<file path="src/rtl/disp_scan.sv">
// disp_scan: reader side of the ALU digit-code interface.
// Takes one snapshot of all digit codes and the dot code per frame, then
// scans them one position at a time onto a common-anode 7-segment bank.
// Each position slot starts with a short all-anodes-off gap that stops
// the previous digit from ghosting onto the next anode.
module disp_scan #(
  parameter int DIGITS    = 18,
  parameter int SCAN_DIV  = 5000,
  parameter int BLANK_CYC = 50,
  parameter int DOT_POS   = 16
) (
  input  logic                  clk_DISP,
  input  logic                  rst_n,
  input  logic [6*DIGITS-1:0]   digit_bus,
  input  logic [5:0]            dot_code,
  output logic [DIGITS-1:0]     an_n,
  output logic [7:0]            seg_n,
  output logic                  frame_tick
);

  localparam int CNT_W = (SCAN_DIV > 1) ? $clog2(SCAN_DIV) : 1;
  localparam int POS_W = (DIGITS > 1) ? $clog2(DIGITS) : 1;

  localparam logic [CNT_W-1:0] CNT_LAST  = CNT_W'(SCAN_DIV - 1);
  localparam logic [CNT_W-1:0] BLANK_END = CNT_W'(BLANK_CYC);
  localparam logic [POS_W-1:0] POS_LAST  = POS_W'(DIGITS - 1);
  localparam logic [POS_W-1:0] DOT_IDX   = POS_W'(DOT_POS - 1);

  localparam logic [5:0] CODE_BLANK = 6'h3F;
  localparam logic [5:0] DOT_NONE   = 6'h20;
  localparam logic [5:0] DOT_ON     = 6'h21;

  logic [CNT_W-1:0]    div_cnt;
  logic [POS_W-1:0]    pos;
  logic [6*DIGITS-1:0] snap_digits;
  logic [5:0]          snap_dot;

  logic                tick;
  logic [5:0]          snap_arr [DIGITS];
  logic [5:0]          cur_code;
  logic [DIGITS-1:0]   an_next;
  logic [7:0]          seg_next;

  // Maps a digit code to its {g,f,e,d,c,b,a} pattern, active-high.
  function automatic logic [6:0] glyph(input logic [5:0] code);
    case (code)
      6'd0:    glyph = 7'h3F;
      6'd1:    glyph = 7'h06;
      6'd2:    glyph = 7'h5B;
      6'd3:    glyph = 7'h4F;
      6'd4:    glyph = 7'h66;
      6'd5:    glyph = 7'h6D;
      6'd6:    glyph = 7'h7D;
      6'd7:    glyph = 7'h07;
      6'd8:    glyph = 7'h7F;
      6'd9:    glyph = 7'h6F;
      6'd10:   glyph = 7'h40;
      6'd11:   glyph = 7'h79;
      6'd62:   glyph = 7'h46;
      6'd60:   glyph = 7'h76;
      6'd59:   glyph = 7'h5E;
      6'd58:   glyph = 7'h48;
      default: glyph = 7'h00;
    endcase
  endfunction

  // Split the packed snapshot into per-position codes so the scan index
  // can select one directly.
  for (genvar i = 0; i < DIGITS; i++) begin : g_split
    assign snap_arr[i] = snap_digits[6*i +: 6];
  end

  assign tick     = (div_cnt == CNT_LAST);
  assign cur_code = snap_arr[pos];

  // Slot divider: counts clocks within one position slot.
  always_ff @(posedge clk_DISP) begin
    if (!rst_n) begin
      div_cnt <= '0;
    end else if (tick) begin
      div_cnt <= '0;
    end else begin
      div_cnt <= div_cnt + 1'b1;
    end
  end

  // Position scan and frame snapshot: a new snapshot lands exactly as the
  // scan wraps back to position 1, so a frame never mixes two input sets.
  always_ff @(posedge clk_DISP) begin
    if (!rst_n) begin
      pos         <= '0;
      snap_digits <= {DIGITS{CODE_BLANK}};
      snap_dot    <= DOT_NONE;
    end else if (tick) begin
      if (pos == POS_LAST) begin
        pos         <= '0;
        snap_digits <= digit_bus;
        snap_dot    <= dot_code;
      end else begin
        pos <= pos + 1'b1;
      end
    end
  end

  // Next anode and segment pattern, derived only from registered state.
  always_comb begin
    an_next = '1;
    if (div_cnt >= BLANK_END) begin
      an_next[pos] = 1'b0;
    end
    seg_next      = 8'hFF;
    seg_next[6:0] = ~glyph(cur_code);
    seg_next[7]   = ~((pos == DOT_IDX) && (snap_dot == DOT_ON));
  end

  // Output registers keep the pins glitch-free and isolated from the inputs.
  always_ff @(posedge clk_DISP) begin
    if (!rst_n) begin
      an_n       <= '1;
      seg_n      <= 8'hFF;
      frame_tick <= 1'b0;
    end else begin
      an_n       <= an_next;
      seg_n      <= seg_next;
      frame_tick <= tick && (pos == POS_LAST);
    end
  end

endmodule
</file>
<file path="config.mk">
export PLATFORM = asap7
export DESIGN_NAME = disp_scan
export DESIGN_NICKNAME = d
export VERILOG_FILES = /design/src/rtl/disp_scan.sv
export SDC_FILE = /design/constraint.sdc
export NUM_CORES = 1
export LEC_CHECK = 0
export ABC_AREA = 1
export BUFFER_PORTS_ARGS = -buffer_cell BUFx2_ASAP7_75t_R
export CORE_MARGIN = 2.5
export CORE_UTILIZATION = 30
export CORNER = BC
export DETAILED_ROUTE_END_ITERATION = 6
export MAX_ROUTING_LAYER = M5
export SYNTH_ARGS = -nofsm -noshare
export SYNTH_HDL_FRONTEND = slang
export SYNTH_SLANG_ARGS = --single-unit
</file>
<file path="constraint.sdc">
# times in ps, capacitances in fF
create_clock -name clk_DISP -period 275 [get_ports clk_DISP]
set_input_delay 13.75 -clock clk_DISP [delete_from_list [all_inputs] [get_ports clk_DISP]]
set_output_delay 13.75 -clock clk_DISP [all_outputs]
set_load 2 [all_outputs]
</file>
<file path="asap7_excerpts/config.mk">
# Excerpt of asap7/config.mk
# The design's config.mk overrides what is set with ?=.
export DONT_USE_CELLS          = *x1p*_ASAP7* *xp*_ASAP7*
export DONT_USE_CELLS          += SDF* ICG*
export IO_PLACER_H             ?= M4
export IO_PLACER_V             ?= M5
export MIN_ROUTING_LAYER       ?= M2
export MIN_CLK_ROUTING_LAYER   ?= M4
export MAX_ROUTING_LAYER       ?= M7
</file>
<file path="asap7_excerpts/tech.lef">
# Excerpt of asap7/lef/asap7_tech_1x_201209.lef
LAYER M1
  TYPE ROUTING ;
  DIRECTION VERTICAL ;
  PITCH 0.036 ;
  WIDTH 0.018 ;
END M1
LAYER M2
  TYPE ROUTING ;
  DIRECTION HORIZONTAL ;
  WIDTH 0.018 ;
  PITCH 0.045 0.036 ;
END M2
LAYER M3
  TYPE ROUTING ;
  DIRECTION VERTICAL ;
  PITCH 0.036 ;
  WIDTH 0.018 ;
END M3
LAYER M4
  TYPE ROUTING ;
  DIRECTION HORIZONTAL ;
  PITCH 0.048 ;
  WIDTH 0.024 ;
END M4
LAYER M5
  TYPE ROUTING ;
  DIRECTION VERTICAL ;
  PITCH 0.048 ;
  WIDTH 0.024 ;
END M5
LAYER M6
  TYPE ROUTING ;
  DIRECTION HORIZONTAL ;
  PITCH 0.064 ;
  WIDTH 0.032 ;
END M6
LAYER M7
  TYPE ROUTING ;
  DIRECTION VERTICAL ;
  PITCH 0.064 ;
  WIDTH 0.032 ;
  TYPE ROUTING ;
  DIRECTION VERTICAL ;
END M7
# Excerpt of asap7/lef/asap7sc7p5t_28_R_1x_220121a.lef
SITE asap7sc7p5t
  CLASS CORE ;
  SIZE 0.054 BY 0.270 ;
END asap7sc7p5t
</file>
<file path="asap7_excerpts/setRC.tcl">
# Excerpt of asap7/setRC.tcl
# kohm/um and fF/um, for estimates until the routed wires are extracted.
set_layer_rc -layer M2 -resistance 4.62311E-02 -capacitance 1.84542E-01
set_layer_rc -layer M3 -resistance 3.63251E-02 -capacitance 1.53955E-01
set_layer_rc -layer M4 -resistance 2.03083E-02 -capacitance 1.89434E-01
set_layer_rc -layer M5 -resistance 1.93005E-02 -capacitance 1.71593E-01
set_layer_rc -layer M6 -resistance 1.18619E-02 -capacitance 1.76146E-01
set_layer_rc -layer M7 -resistance 1.25311E-02 -capacitance 1.47030E-01
set_wire_rc -signal -resistance 3.23151E-02 -capacitance 1.73323E-01
set_wire_rc -clock -resistance 5.13971E-02 -capacitance 1.44549E-01
</file>
<file path="asap7_excerpts/cells.lib">
/* An excerpt, not the whole library; the values are those that the flow read. It holds, for a
   selection of cell families, the type with the most instances after synthesis of the first run.
   Some cells of the worst setup path after layout of the first run are included. Some of that
   path's arcs have their delay table, in full. Further tables are examples, with their first few
   index points only. All files have the units and conditions of the first. Everything else is left
   out. */
/* asap7/lib/NLDM/asap7sc7p5t_INVBUF_RVT_FF_nldm_220122.lib.gz */
library (asap7sc7p5t_INVBUF_RVT_FF_nldm_211120) {
  delay_model : table_lookup;
  capacitive_load_unit (1,ff);
  leakage_power_unit : "1pW";
  time_unit : "1ps";
  voltage_unit : "1V";
  nom_temperature : 0;
  nom_voltage : 0.77;
  operating_conditions (PVT_0P77V_0C) {
    process : 1;
    temperature : 0;
    voltage : 0.77;
  }
  lu_table_template (delay_template_7x7_x1) {
    variable_1 : input_net_transition;
    variable_2 : total_output_net_capacitance;
  }
  cell (BUFx2_ASAP7_75t_R) {
    area : 0.0729;
    pin (Y) {
      direction : output;
      function : "A";
      timing () {
        related_pin : "A";
        timing_sense : positive_unate;
        timing_type : combinational;
        cell_rise (delay_template_7x7_x1) {
          index_1 ("5, 10, 20, 40, 80, 160, 320");
          index_2 ("1.44, 2.88, 5.76, 11.52, 23.04, 46.08, 92.16");
          values ( \
            "12.833, 15.1458, 19.2469, 27.0069, 42.2618, 72.6543, 133.354", \
            "14.375, 16.6819, 20.7855, 28.5441, 43.7948, 74.1835, 134.892", \
            "17.1077, 19.4002, 23.4934, 31.2509, 46.5124, 76.8973, 137.61", \
            "20.8177, 23.184, 27.2907, 35.1222, 50.3904, 80.7705, 141.482", \
            "25.6039, 28.1015, 32.3042, 40.0777, 55.4388, 85.8452, 146.558", \
            "31.6728, 34.398, 38.8072, 46.5747, 61.8341, 92.0182, 152.527", \
            "38.4882, 41.6179, 46.4592, 54.3858, 69.8277, 100.137, 160.306" \
          );
        }
      }
    }
    pin (A) {
      direction : input;
      capacitance : 0.577042;
    }
  }
}
/* asap7/lib/NLDM/asap7sc7p5t_OA_RVT_FF_nldm_211120.lib.gz */
library (asap7sc7p5t_OA_RVT_FF_nldm_211120) {
  cell (OA21x2_ASAP7_75t_R) {
    area : 0.10206;
    leakage_power () {
      value : 118.393;
    }
    pin (Y) {
      direction : output;
      function : "(A1 * B) + (A2 * B)";
    }
    pin (A1) {
      direction : input;
      capacitance : 0.618357;
    }
    pin (A2) {
      direction : input;
      capacitance : 0.64849;
    }
    pin (B) {
      direction : input;
      capacitance : 0.636321;
    }
  }
}
/* asap7/lib/NLDM/asap7sc7p5t_SIMPLE_RVT_FF_nldm_211120.lib.gz */
library (asap7sc7p5t_SIMPLE_RVT_FF_nldm_250407) {
  lu_table_template (delay_template_7x7) {
    variable_1 : input_net_transition;
    variable_2 : total_output_net_capacitance;
  }
  power_lut_template (power_template_7x7) {
    variable_1 : input_transition_time;
    variable_2 : total_output_net_capacitance;
  }
  cell (NAND2x1_ASAP7_75t_R) {
    area : 0.08748;
    cell_leakage_power : 73.0228;
    leakage_power () {
      value : 73.0228;
    }
    pin (Y) {
      direction : output;
      function : "(!A) + (!B)";
      timing () {
        related_pin : "B";
        timing_sense : negative_unate;
        timing_type : combinational;
        cell_rise (delay_template_7x7) {
          index_1 ("5, 10, 20, 40, 80, 160, 320");
          index_2 ("0.72, 1.44, 2.88, 5.76, 11.52, 23.04, 46.08");
          values ( \
            "6.22961, 8.31209, 12.2772, 19.9626, 35.14, 65.3641, 125.764", \
            "7.80387, 9.91639, 13.8902, 21.6295, 36.8554, 67.1283, 127.512", \
            "10.0462, 12.84, 17.2648, 25.0184, 40.2995, 70.6058, 131.058", \
            "13.3297, 16.99, 22.7989, 31.8865, 47.2529, 77.6117, 138.115", \
            "18.2496, 23.0692, 30.6842, 42.7136, 61.0688, 91.7357, 152.261", \
            "25.8527, 32.0535, 42.1948, 58.0262, 82.2779, 119.461, 180.477", \
            "38.1517, 46.3585, 59.5284, 80.5217, 112.785, 161.697, 236.168" \
          );
        }
      }
      internal_power () {
        related_pin : "B";
        rise_power (power_template_7x7) {
          index_1 ("5, 10, 20");
          index_2 ("0.72, 1.44");
          values ( \
            "0.258992, 0.283162", \
            "0.236216, 0.257186", \
            "0.228164, 0.240709" \
          );
        }
      }
    }
    pin (A) {
      direction : input;
      capacitance : 1.07898;
    }
    pin (B) {
      direction : input;
      capacitance : 1.08055;
    }
  }
}
/* asap7/lib/NLDM/asap7sc7p5t_SEQ_RVT_FF_nldm_220123.lib */
library (asap7sc7p5t_SEQ_RVT_FF_nldm_220123) {
  power_lut_template (passive_power_template_7x1) {
    variable_1 : input_transition_time;
  }
  cell (DFFHQNx1_ASAP7_75t_R) {
    area : 0.2916;
    leakage_power () {
      value : 150.698;
    }
    pin (QN) {
      direction : output;
      function : "IQN";
    }
    pin (CLK) {
      direction : input;
      capacitance : 0.52201;
      internal_power () {
        when : "(!D * !QN)";
        fall_power (passive_power_template_7x1) {
          index_1 ("5, 10");
          values ( \
            "0.729938, 0.724046" \
          );
        }
      }
    }
    pin (D) {
      direction : input;
      capacitance : 0.62135;
    }
    ff (IQN,IQNN) {
      clocked_on : "CLK";
      next_state : "!D";
    }
  }
}
</file>
# Cells and area after synthesis of the first run, for the excerpt's cell types
# synth_cell_usage
cell	count	total_area_um2
NAND2x1	272	23.795
DFFHQNx1	159	46.364
OA21x2	119	12.145
BUFx2	17	1.239
other types (29)	415	40.547
total	982	124.090

# Cell delays on the worst setup path of the routed design of the first run
# Extracted parasitics: loads include the wires, and delays are computed at the effective capacitance, not at the whole load.
# layout_launch
path_type	reg2reg
launch_clk_at_ps	64.1
# layout_path_arcs
cell	arc	edges	input_wire_delay_ps	in_slew_ps	output_load_fF	cell_delay_ps	out_arrival_ps
DFFHQNx1	CLK -> QN	rise -> fall	0.0	13.8	4.07	47.7	111.7
NAND2x1	B -> Y	fall -> rise	0.2	31.5	4.67	25.6	137.5
NOR2x2	B -> Y	rise -> fall	0.4	36.7	8.05	22.2	160.0
NAND2x2	B -> Y	fall -> rise	1.2	30.6	4.03	17.1	178.3
INVx3	A -> Y	rise -> fall	0.4	20.7	9.61	14.2	192.9
NAND2x2	B -> Y	fall -> rise	1.8	22.8	6.02	18.2	212.9
INVx6	A -> Y	rise -> fall	0.8	25.1	30.43	17.6	231.3
BUFx6f	A -> Y	fall -> fall	7.6	41.6	28.70	29.2	268.1
NAND2x1	B -> Y	fall -> rise	7.8	39.5	0.81	13.7	289.6
BUFx2	A -> Y	rise -> rise	0.1	14.9	0.76	14.6	304.3
OA21x2	B -> Y	rise -> rise	0.1	5.8	1.19	15.9	320.2
NAND2x1	B -> Y	rise -> fall	0.1	8.4	0.69	5.8	326.1
# layout_path_end
arrival_time_ps	326.1
required_ps	334.9
path_slack_ps	8.8

==> results of run 1 <==
-- worst max-delay path: cells and delay by family (launching register included) --
kind                   cells  cell delay, ps
DFF                        1              48
and+or+nand+nor            6             103
AOI/OAI and AO/OA          1              16
buffers and inverters      4              76
-- cells in the final DEF, fill, tap and decap left out, types with 6 or more instances in the layout --
cell type | Yosys | final
DFFHQNx1 | 159 | 159
BUFx3 | 15 | 25
AND2x2 | 12 | 12
NAND2x2 | 9 | 9
INVx1 | 87 | 87
NAND2x1 | 272 | 272
AOI22x1 | 8 | 8
OAI22x1 | 19 | 19
BUFx10 | 0 | 16
AO21x1 | 11 | 11
INVx2 | 10 | 9
NOR2x1 | 76 | 76
NAND3x1 | 6 | 6
OA21x2 | 119 | 119
INVx6 | 0 | 6
BUFx6f | 15 | 12
NOR2x2 | 20 | 20
AOI21x1 | 27 | 27
BUFx2 | 17 | 491
AND3x1 | 22 | 22
OAI21x1 | 47 | 47
-- Yosys cell counts (all sizes together) --
cell / n
OA211: 1
OAI21: 47
NOR3: 2
OR3: 1
AND4: 4
OAI22: 19
INV: 100
NOR2: 96
NAND2: 281
AND2: 12
AOI21: 27
DFFHQN: 159
NAND3: 8
OA21: 119
OR5: 1
AND3: 22
AND5: 5
AO21: 11
OR4: 5
AOI22: 8
BUF: 53
OR2: 1
-- cell families (layout without fill, tap and decap cells) --
family,Yosys count,in the layout,synth area share
AOI/OAI and AO/OA,232,232,0.2078
buffers and inverters,153,662,0.08565
DFF,159,159,0.3736
and+or+nand+nor,438,438,0.3329
-- area by class of cell --
type | count | area (um2) | area share
multi-input combinational | 670 | 67.10 | 0.3967
clock inverter | 12 | 1.779 | 0.01052
tap | 148 | 4.316 | 0.02551
inverter | 100 | 4.811 | 0.02844
timing repair buffer | 530 | 40.31 | 0.2383
sequential | 159 | 46.36 | 0.2741
clock buffer | 20 | 4.476 | 0.02646
-- state kept, by name, summed over array words and instances (netlist names) --
name	count
snap_digits	108
snap_dot	6
frame_tick	1
an_n	18
div_cnt	13
pos	5
seg_n	8
-- stage by stage --
stage / instance area (um2) / instances
CTS: 161.5 / 1540
detailed placement: 136.4 / 1250
global placement: 136.4 / 1250
finish: 169.2 / 1639
global route: 169.2 / 1639
floorplan: 124.1 / 982
-- worst max path at each step --
stage,slack (ps),start,endpoint
final,9,pos[3],snap_digits[86]
after global placement,14,pos[0],seg_n[5]
after global routing,-0.2,pos[2],snap_digits[98]
after detailed placement,13,pos[1],seg_n[5]
after CTS,4,pos[1],snap_digits[87]
after floorplan,38,pos[0],seg_n[5]
-- power by group through the flow --
| stage | Sequential [mW] | Combinational (mW) | Clock [mW] |
|---|---|---|---|
| 4_1_cts | 0.871 | 0.122 | 0.920 |
| 3_5_place_dp | 0.902 | 0.0684 | 0 |
| 2_1_floorplan | 0.902 | 0.0246 | 0 |
| 6_report | 0.871 | 0.144 | 0.911 |
| 5_1_grt | 0.870 | 0.151 | 0.950 |
| 3_3_place_gp | 0.902 | 0.0684 | 0 |
-- layer usage --
metal	track usage	part of all wire	wire, um
M2	0.1304	0.40	1305
M3	0.1150	0.47	1533
M4	0.02459	0.071	232
M5	0.02638	0.055	180
M6	-	0	0
M7	-	0	0
-- repair_timing --
action,CTS,global route
endpoints found under the setup margin,0,33
setup buffers,0,6
hold buffers,258,92
gates resized for setup,0,2
endpoints found under the hold margin,130,76
==> impl_metrics.py, run 1 <==
metrics = {
    "detailed_routing": {
        "wl_per_cell_um": 1.984,
        "viasPerCell": 5.910,
        "drc": 0,
        "drt_iter0_markers": 124,
        "drt-total-wl_um": 3251,
        "ant_nets": 0,
        "via_count": 9686,
        "first_pass_iters": 3,
    },
    "power_and_ir_drop": {
        "ir_drop_mv": 4.226,
        "p_seq_frac": 0.452,
        "p_comb_frac": 0.075,
        "internal-power_mw": 1.462,
        "power.density_nw_per_um2": 11380,
        "p_sw_frac": 0.2407,
        "power.total_mw": 1.925,
        "leakage_nw": 128.1,
        "power_frac_clock": 0.473,
        "switchingPower_mw": 0.4633,
    },
    "finish": {
        "final_nets": 1594,
        "area_growth_pct": 36.32,
        "drive_gt1_frac": 0.4956,
        "n_antenna_cell": 0,
        "fin_util": 0.4181,
        "nFillCells": 2102,
    },
    "hold_path": {
        "hold_depth": 5,
        "hold_start": "rst_n",
        "hold_path_end": "seg_n[5]",
        "hp-class": "primary input to flip-flop",
    },
    "synth": {
        "seq_area_frac_synth": 0.3736,
        "yosys_warnings": 1,
        "syn_area_per_cell_um2": 0.1264,
        "synth_cell_types": 33,
        "yosysTopAreaCellShare": 0.3736,
        "synth_seq_cells": 159,
        "syn_inst": 982,
        "syn_nets": 1098,
        "synthTopCellsByArea": "DFFHQNx1 37%, NAND2x1 19%, OA21x2 9.8%",
        "synth_top_cell_by_area": "DFFHQNx1",
        "netlist_area_um2": 124.1,
    },
    "floorplan": {
        "die_y_um": 25.34,
        "die_area_um2": 642.0,
        "die_w_um": 25.34,
        "core_region_area_um2": 404.6,
        "ioPinCount": 143,
        "rows": 74,
        "initial_core_util": 0.3067,
    },
    "timing": {
        "setup_viol": 0,
        "fmax_ghz": 3.756,
        "tightest_slew_ps": 147.2,
        "fin_tns_setup_ps": 0,
        "relSlewSlack": 0.5400,
        "hold_viol_final": 0,
        "whs_ps": 1.093,
        "skew_ps": 4.298,
        "worst_slack_ps": 8.789,
        "drv_slew": 0,
        "finalCritPeriodShare": 0.9680,
        "min_period_ps": 266.2,
    },
    "critical_path": {
        "timing.rr.start": "pos[3]",
        "worstSetupPathType": "flip-flop to flip-flop",
        "start_kind": "flip-flop",
        "critPathCaptureType": "flip-flop",
        "reg2reg_depth": 11,
        "cp.required_ps": 335,
        "slowest_stage": "DFFHQNx1",
        "crit_path_cell_trace": "NAND2x1, NOR2x2, NAND2x2, INVx3, NAND2x2, INVx6, BUFx6f, NAND2x1, BUFx2, OA21x2, NAND2x1",
        "critPathMaxFanout": 25,
        "rrSetupSlack_ps": 9,
        "max_stage_delay_ps": 48,
        "timing.rr.end": "snap_digits[86]",
        "cp_common_cell": "NAND2x1",
        "worst_ep_arrival_time_ps": 326,
    },
    "cts": {
        "clk_latency_ps": 65,
        "cts.clk_slew.worst_paths_ps": 14,
        "clock_sinks": 159,
        "cts_buffer_depth": 2,
        "root_buffer": "BUFx4",
        "cts_buffers": 17,
        "cts_tree": "done",
        "htree_levels": 4,
    },
    "flow_run": {
        "maxCapViolations": 0,
    },
    "global_routing": {
        "grtUsageTotal": 0.07877,
        "grt_pass1_wl_um": 4889,
        "grt_overflow_total": 0,
        "grt_pass1_vias": 8954,
        "grt_max_degree": 92,
    },
    "placement": {
        "port_buffers": 142,
        "post-place-ws_ps": 12.98,
        "dp_hpwl_um": 2516,
        "place.gp.congestion": 0.6130,
    },
    "run_status": {
        "status": "complete, no violations",
    },
}
(Power assumes the default switching activity.)
==> run 2: changes to the inputs <==
Settings changed: REMOVE_ABC_BUFFERS set to 1.
==> impl_metrics.py, run 2 (synthesized netlist as in run 1, its figures left out) <==
metrics = {
    "timing": {
        "rsz0062_at_grt": "false",
        "tightest_slew_ps": 87.35,
        "finalCritPeriodShare": 0.9652,
        "whs_ps": 1.616,
        "setup_viol": 0,
        "worst_slack_ps": 9.583,
        "fin_tns_setup_ps": 0,
        "fmax_ghz": 3.768,
        "min_period_ps": 265.4,
        "skew_ps": 6.717,
        "relSlewSlack": 0.7270,
        "drv_slew": 0,
        "hold_viol_final": 0,
    },
    "detailed_routing": {
        "drc": 0,
        "routed-wl-m3_um": 1426,
        "dr_wl_m4_um": 234,
        "via_count": 9657,
        "wl_per_cell_um": 1.878,
        "wl_m2_um": 1270,
        "first_pass_iters": 2,
        "ant_nets": 0,
        "drt-total-wl_um": 3076,
        "drt_iter0_markers": 163,
        "viasPerCell": 5.896,
    },
    "power_and_ir_drop": {
        "internal-power_mw": 1.407,
        "switchingPower_mw": 0.4485,
        "leakage_nw": 127.5,
        "p_sw_frac": 0.2417,
        "ir_drop_mv": 4.147,
        "power.density_nw_per_um2": 11010,
        "p_seq_frac": 0.469,
        "power_frac_clock": 0.454,
        "p_comb_frac": 0.077,
        "power.total_mw": 1.856,
    },
    "floorplan": {
        "die_y_um": 25.34,
        "die_area_um2": 642.0,
        "initial_core_util": 0.3067,
        "ioPinCount": 143,
        "die_w_um": 25.34,
        "rows": 74,
        "core_region_area_um2": 404.6,
    },
    "finish": {
        "area_growth_pct": 35.85,
        "fin_area_um2": 168.6,
        "finalNonFillerCells": 1638,
        "nFillCells": 2020,
        "reg.largest.list": "snap_digits: 108 flops, an_n: 18 flops, div_cnt: 13 flops",
        "final_common_cell": "BUFx2",
        "largest_reg_flops": 108,
        "drive_gt1_frac": 0.4953,
        "regMostFlops": "snap_digits",
        "fin_util": 0.4166,
        "final_cell_mix": "485 x BUFx2, 272 x NAND2x1, 159 x DFFHQNx1",
        "n_antenna_cell": 0,
        "final_nets": 1593,
    },
    "cts": {
        "cts_tree": "done",
        "clk_latency_ps": 66,
        "cts.clk_slew.worst_paths_ps": 15,
        "cts_buffer_depth": 2,
        "htree_levels": 4,
        "clock_sinks": 159,
        "cts_buffers": 17,
        "root_buffer": "BUFx4",
    },
    "global_routing": {
        "grt_pass1_vias": 9125,
        "grt_pass1_wl_um": 4745,
        "grt_overflow_total": 0,
        "grtUsageTotal": 0.07503,
        "grt_max_degree": 46,
    },
    "placement": {
        "dp.cells": 1253,
        "port_buffers": 142,
        "place.gp.congestion": 0.5749,
        "dp_hpwl_um": 2288,
        "placed_area_um2": 136.6,
        "post-place-ws_ps": 11.41,
    },
    "hold_path": {
        "hold_start": "digit_bus[8]",
        "hp-class": "primary input to flip-flop",
        "hold_depth": 6,
        "hold_path_end": "snap_digits[8]",
    },
    "critical_path": {
        "worst_ep_arrival_time_ps": 326,
        "rrSetupSlack_ps": 10,
        "timing.rr.start": "pos[1]",
        "critPathCaptureType": "flip-flop",
        "start_kind": "flip-flop",
        "timing.rr.end": "snap_digits[50]",
        "cp.required_ps": 335,
        "reg2reg_depth": 12,
        "critPathMaxFanout": 29,
        "worstSetupPathType": "flip-flop to flip-flop",
    },
    "flow_run": {
        "maxCapViolations": 0,
    },
    "run_status": {
        "status": "complete, no violations",
    },
}
==> run 2: final cells by class <==
class | instances | area [um2] | share of cell area
well taps | 148 | 4.316 | 0.02560
repair buffers | 529 | 40.08 | 0.2378
clock inverters | 11 | 1.764 | 0.01047
inverters | 100 | 4.797 | 0.02846
multi-input cells | 670 | 67.10 | 0.3980
flip-flops and latches | 159 | 46.36 | 0.2750
clock buffers | 21 | 4.155 | 0.02465
==> run 2: power by group through the flow <==
stage	combinational, mW	sequential (mW)	clock [mW]
after floorplan	0.00606	0.902	0
after global placement	0.0699	0.902	0
after detailed placement	0.0699	0.902	0
after CTS	0.124	0.871	0.854
after global routing	0.148	0.870	0.883
final	0.142	0.871	0.843
==> run 2: per-layer routing <==
layer,vias to the layer above,part of all wire,track usage
M1,4121,-,-
M2,5105,0.41,0.1284
M3,332,0.46,0.1093
M4,99,0.076,0.02358
M5,0,0.047,0.02054
M6,0,0,-
M7,-,0,-
==> run 2: critical path: stages, from the launching register on <==
cell	delay [ps]
DFFHQNx1	38
BUFx6f	21
INVx5	18
NOR2x2	19
NAND2x2	17
INVx3	15
NAND2x2	20
INVx5	17
BUFx10	28
NAND2x1	12
BUFx2	14
OA21x2	16
NAND2x1	6
==> run 2: worst max path at each step <==
stage	slack [ps]	cells past startpoint	end	from
floorplan	-286	7	snap_digits[0]	pos[0]
global placement	12	15	seg_n[3]	pos[0]
detailed placement	11	15	seg_n[3]	pos[0]
CTS	6	12	snap_digits[18]	pos[1]
global route	0.6	12	seg_n[4]	pos[0]
finish	10	12	snap_digits[50]	pos[1]
==> run 2: what timing repair did <==
action / in CTS / in global routing
gates resized for setup: 0 / 3
setup buffers: 0 / 9
endpoints found under the hold margin: 121 / 42
endpoints found under the setup margin: 0 / 34
hold buffers: 258 / 86
==> run 3: changes to the inputs <==
Settings changed: CORE_UTILIZATION 30 to 50, PLACE_DENSITY set to 0.73.
==> impl_metrics.py, run 3 (synthesized netlist as in run 1, its figures left out) <==
metrics = {
    "timing": {
        "tightest_slew_ps": 168.6,
        "drv_slew": 0,
        "min_period_ps": 267.0,
        "relSlewSlack": 0.4732,
        "setup_viol": 0,
        "skew_ps": 5.166,
        "finalCritPeriodShare": 0.9710,
        "fmax_ghz": 3.745,
        "worst_slack_ps": 7.977,
        "whs_ps": -0.9027,
        "hold_viol_final": 1,
    },
    "finish": {
        "fin_util": 0.6976,
        "ff_latch_area_um2": 46.36,
        "nFillCells": 1141,
        "n_antenna_cell": 0,
        "drive_gt1_frac": 0.4915,
        "multi_input_area_um2": 67.10,
        "final_common_cell": "BUFx2",
        "largest_reg_flops": 108,
        "final_nets": 1582,
        "final_cell_mix": "479 x BUFx2, 272 x NAND2x1, 159 x DFFHQNx1",
        "reg.largest.list": "snap_digits: 108 flops, an_n: 18 flops, div_cnt: 13 flops",
        "regMostFlops": "snap_digits",
        "fin_area_um2": 168.7,
        "area_growth_pct": 35.95,
    },
    "detailed_routing": {
        "wl_per_cell_um": 1.878,
        "drc": 0,
        "ant_nets": 0,
        "viasPerCell": 6.164,
        "drt_iter0_markers": 249,
        "first_pass_iters": 4,
        "drt-total-wl_um": 2992,
        "via_count": 9820,
    },
    "global_routing": {
        "grtUsageTotal": 0.1026,
        "grt_use_m2": 0.1661,
        "grt_pass1_vias": 9112,
        "top_usage_layer": "M2",
        "grt_use_m3": 0.1609,
        "grt_max_degree": 72,
        "grt_overflow_total": 0,
        "grt_pass1_wl_um": 4452,
        "m4_usage": 0.02401,
    },
    "placement": {
        "placed_area_um2": 134.9,
        "place.gp.congestion": 0.6412,
        "post-place-ws_ps": 6.857,
        "dp_hpwl_um": 2000,
        "port_buffers": 142,
    },
    "floorplan": {
        "rows": 57,
        "die_area_um2": 430.7,
        "initial_core_util": 0.5131,
        "ioPinCount": 143,
        "die_y_um": 20.75,
        "die_w_um": 20.75,
        "core_region_area_um2": 241.8,
    },
    "cts": {
        "cts_buffer_depth": 2,
        "cts.clk_slew.worst_paths_ps": 14,
        "clk_latency_ps": 64,
        "htree_levels": 4,
        "cts_tree": "done",
        "clock_sinks": 159,
        "root_buffer": "BUFx4",
        "cts_buffers": 17,
    },
    "run_status": {
        "violations": "negative hold slack",
        "status": "finished with violations",
    },
    "power_and_ir_drop": {
        "p_sw_frac": 0.2242,
        "ir_drop_mv": 6.570,
        "power_frac_clock": 0.485,
        "p_seq_frac": 0.439,
        "p_comb_frac": 0.076,
        "leakage_nw": 127.0,
        "power.density_nw_per_um2": 11760,
        "internal-power_mw": 1.539,
        "switchingPower_mw": 0.4448,
    },
    "hold_path": {
        "hp-class": "primary input to flip-flop",
    },
    "critical_path": {
        "start_kind": "flip-flop",
        "critPathCaptureType": "flip-flop",
        "worst_ep_arrival_time_ps": 323,
        "cp.required_ps": 331,
        "worstSetupPathType": "flip-flop to flip-flop",
        "critPathMaxFanout": 25,
    },
    "flow_run": {
        "maxCapViolations": 0,
    },
}
==> run 3: what timing repair did <==
| action | 4_1_cts | 5_1_grt |
|---|---|---|
| setup buffers | 0 | 9 |
| hold endpoints to repair | 121 | 55 |
| endpoints found under the setup margin | 0 | 110 |
| hold buffers | 252 | 85 |
| resized for setup | 0 | 25 |
==> run 3: path summary, 6_finish.rpt <==
| check | startpoint | to | slack [ps] | cells after the start |
|---|---|---|---|---|
| hold reg to reg | div_cnt[0] | div_cnt[0] | 45 | 1 |
| setup / recovery | pos[1] | snap_digits[104] | 8 | 12 |
| hold / removal | rst_n | seg_n[2] | -0.9 | 4 |
| setup reg to reg | pos[1] | snap_digits[104] | 8 | 12 |
==> run 3: area by class of cell <==
type,instances,area share
Multi-Input combinational cell,670,0.3977
Inverter,100,0.02999
Tap cell,114,0.01970
Clock buffer,23,0.03146
Timing Repair Buffer,518,0.2370
Sequential cell,159,0.2748
Clock inverter,9,0.009334
==> run 3: routing by layer <==
| metal | wire [um] | vias up |
|---|---|---|
| M2 | 1089 | 5162 |
| M4 | 211 | 127 |
| M5 | 184 | 0 |
| M3 | 1507 | 431 |
| M1 | - | 4100 |
| M6 | 0 | 0 |
| M7 | 0 | - |
==> run 3: stage by stage <==
stage | cells | total power, mW | hold WS (ps) | TNS [ps]
finish | 1593 | 1.984 | -0.9027 | 0
global placement | 1213 | 0.9692 | 40.75 | 0
CTS | 1497 | 1.966 | -24.79 | 0
detailed placement | 1213 | 0.9693 | 41.33 | 0
global route | 1593 | 2.021 | 0.06082 | -2.552
floorplan | 929 | 0.9078 | 8.336 | -32330
==> run 3: power by group through the flow <==
stage               clock network, mW  registers [mW]  logic, mW
floorplan                           0           0.902    0.00606
finish                          0.963           0.871      0.150
detailed placement                  0           0.902     0.0674
global route                    0.994           0.870      0.156
CTS                             0.969           0.872      0.125
global placement                    0           0.902     0.0673
==> run 3: worst max-delay path, cell delays in order, from the launching register on <==
cell,delay [ps]
DFFHQNx1,38
BUFx10,26
CKINVDCx8,17
NOR2x2,18
NAND2x2,15
INVx3,13
NAND2x2,20
INVx8,17
BUFx12f,24
NAND2x1,12
BUFx2,14
OA21x2,16
NAND2x1,7
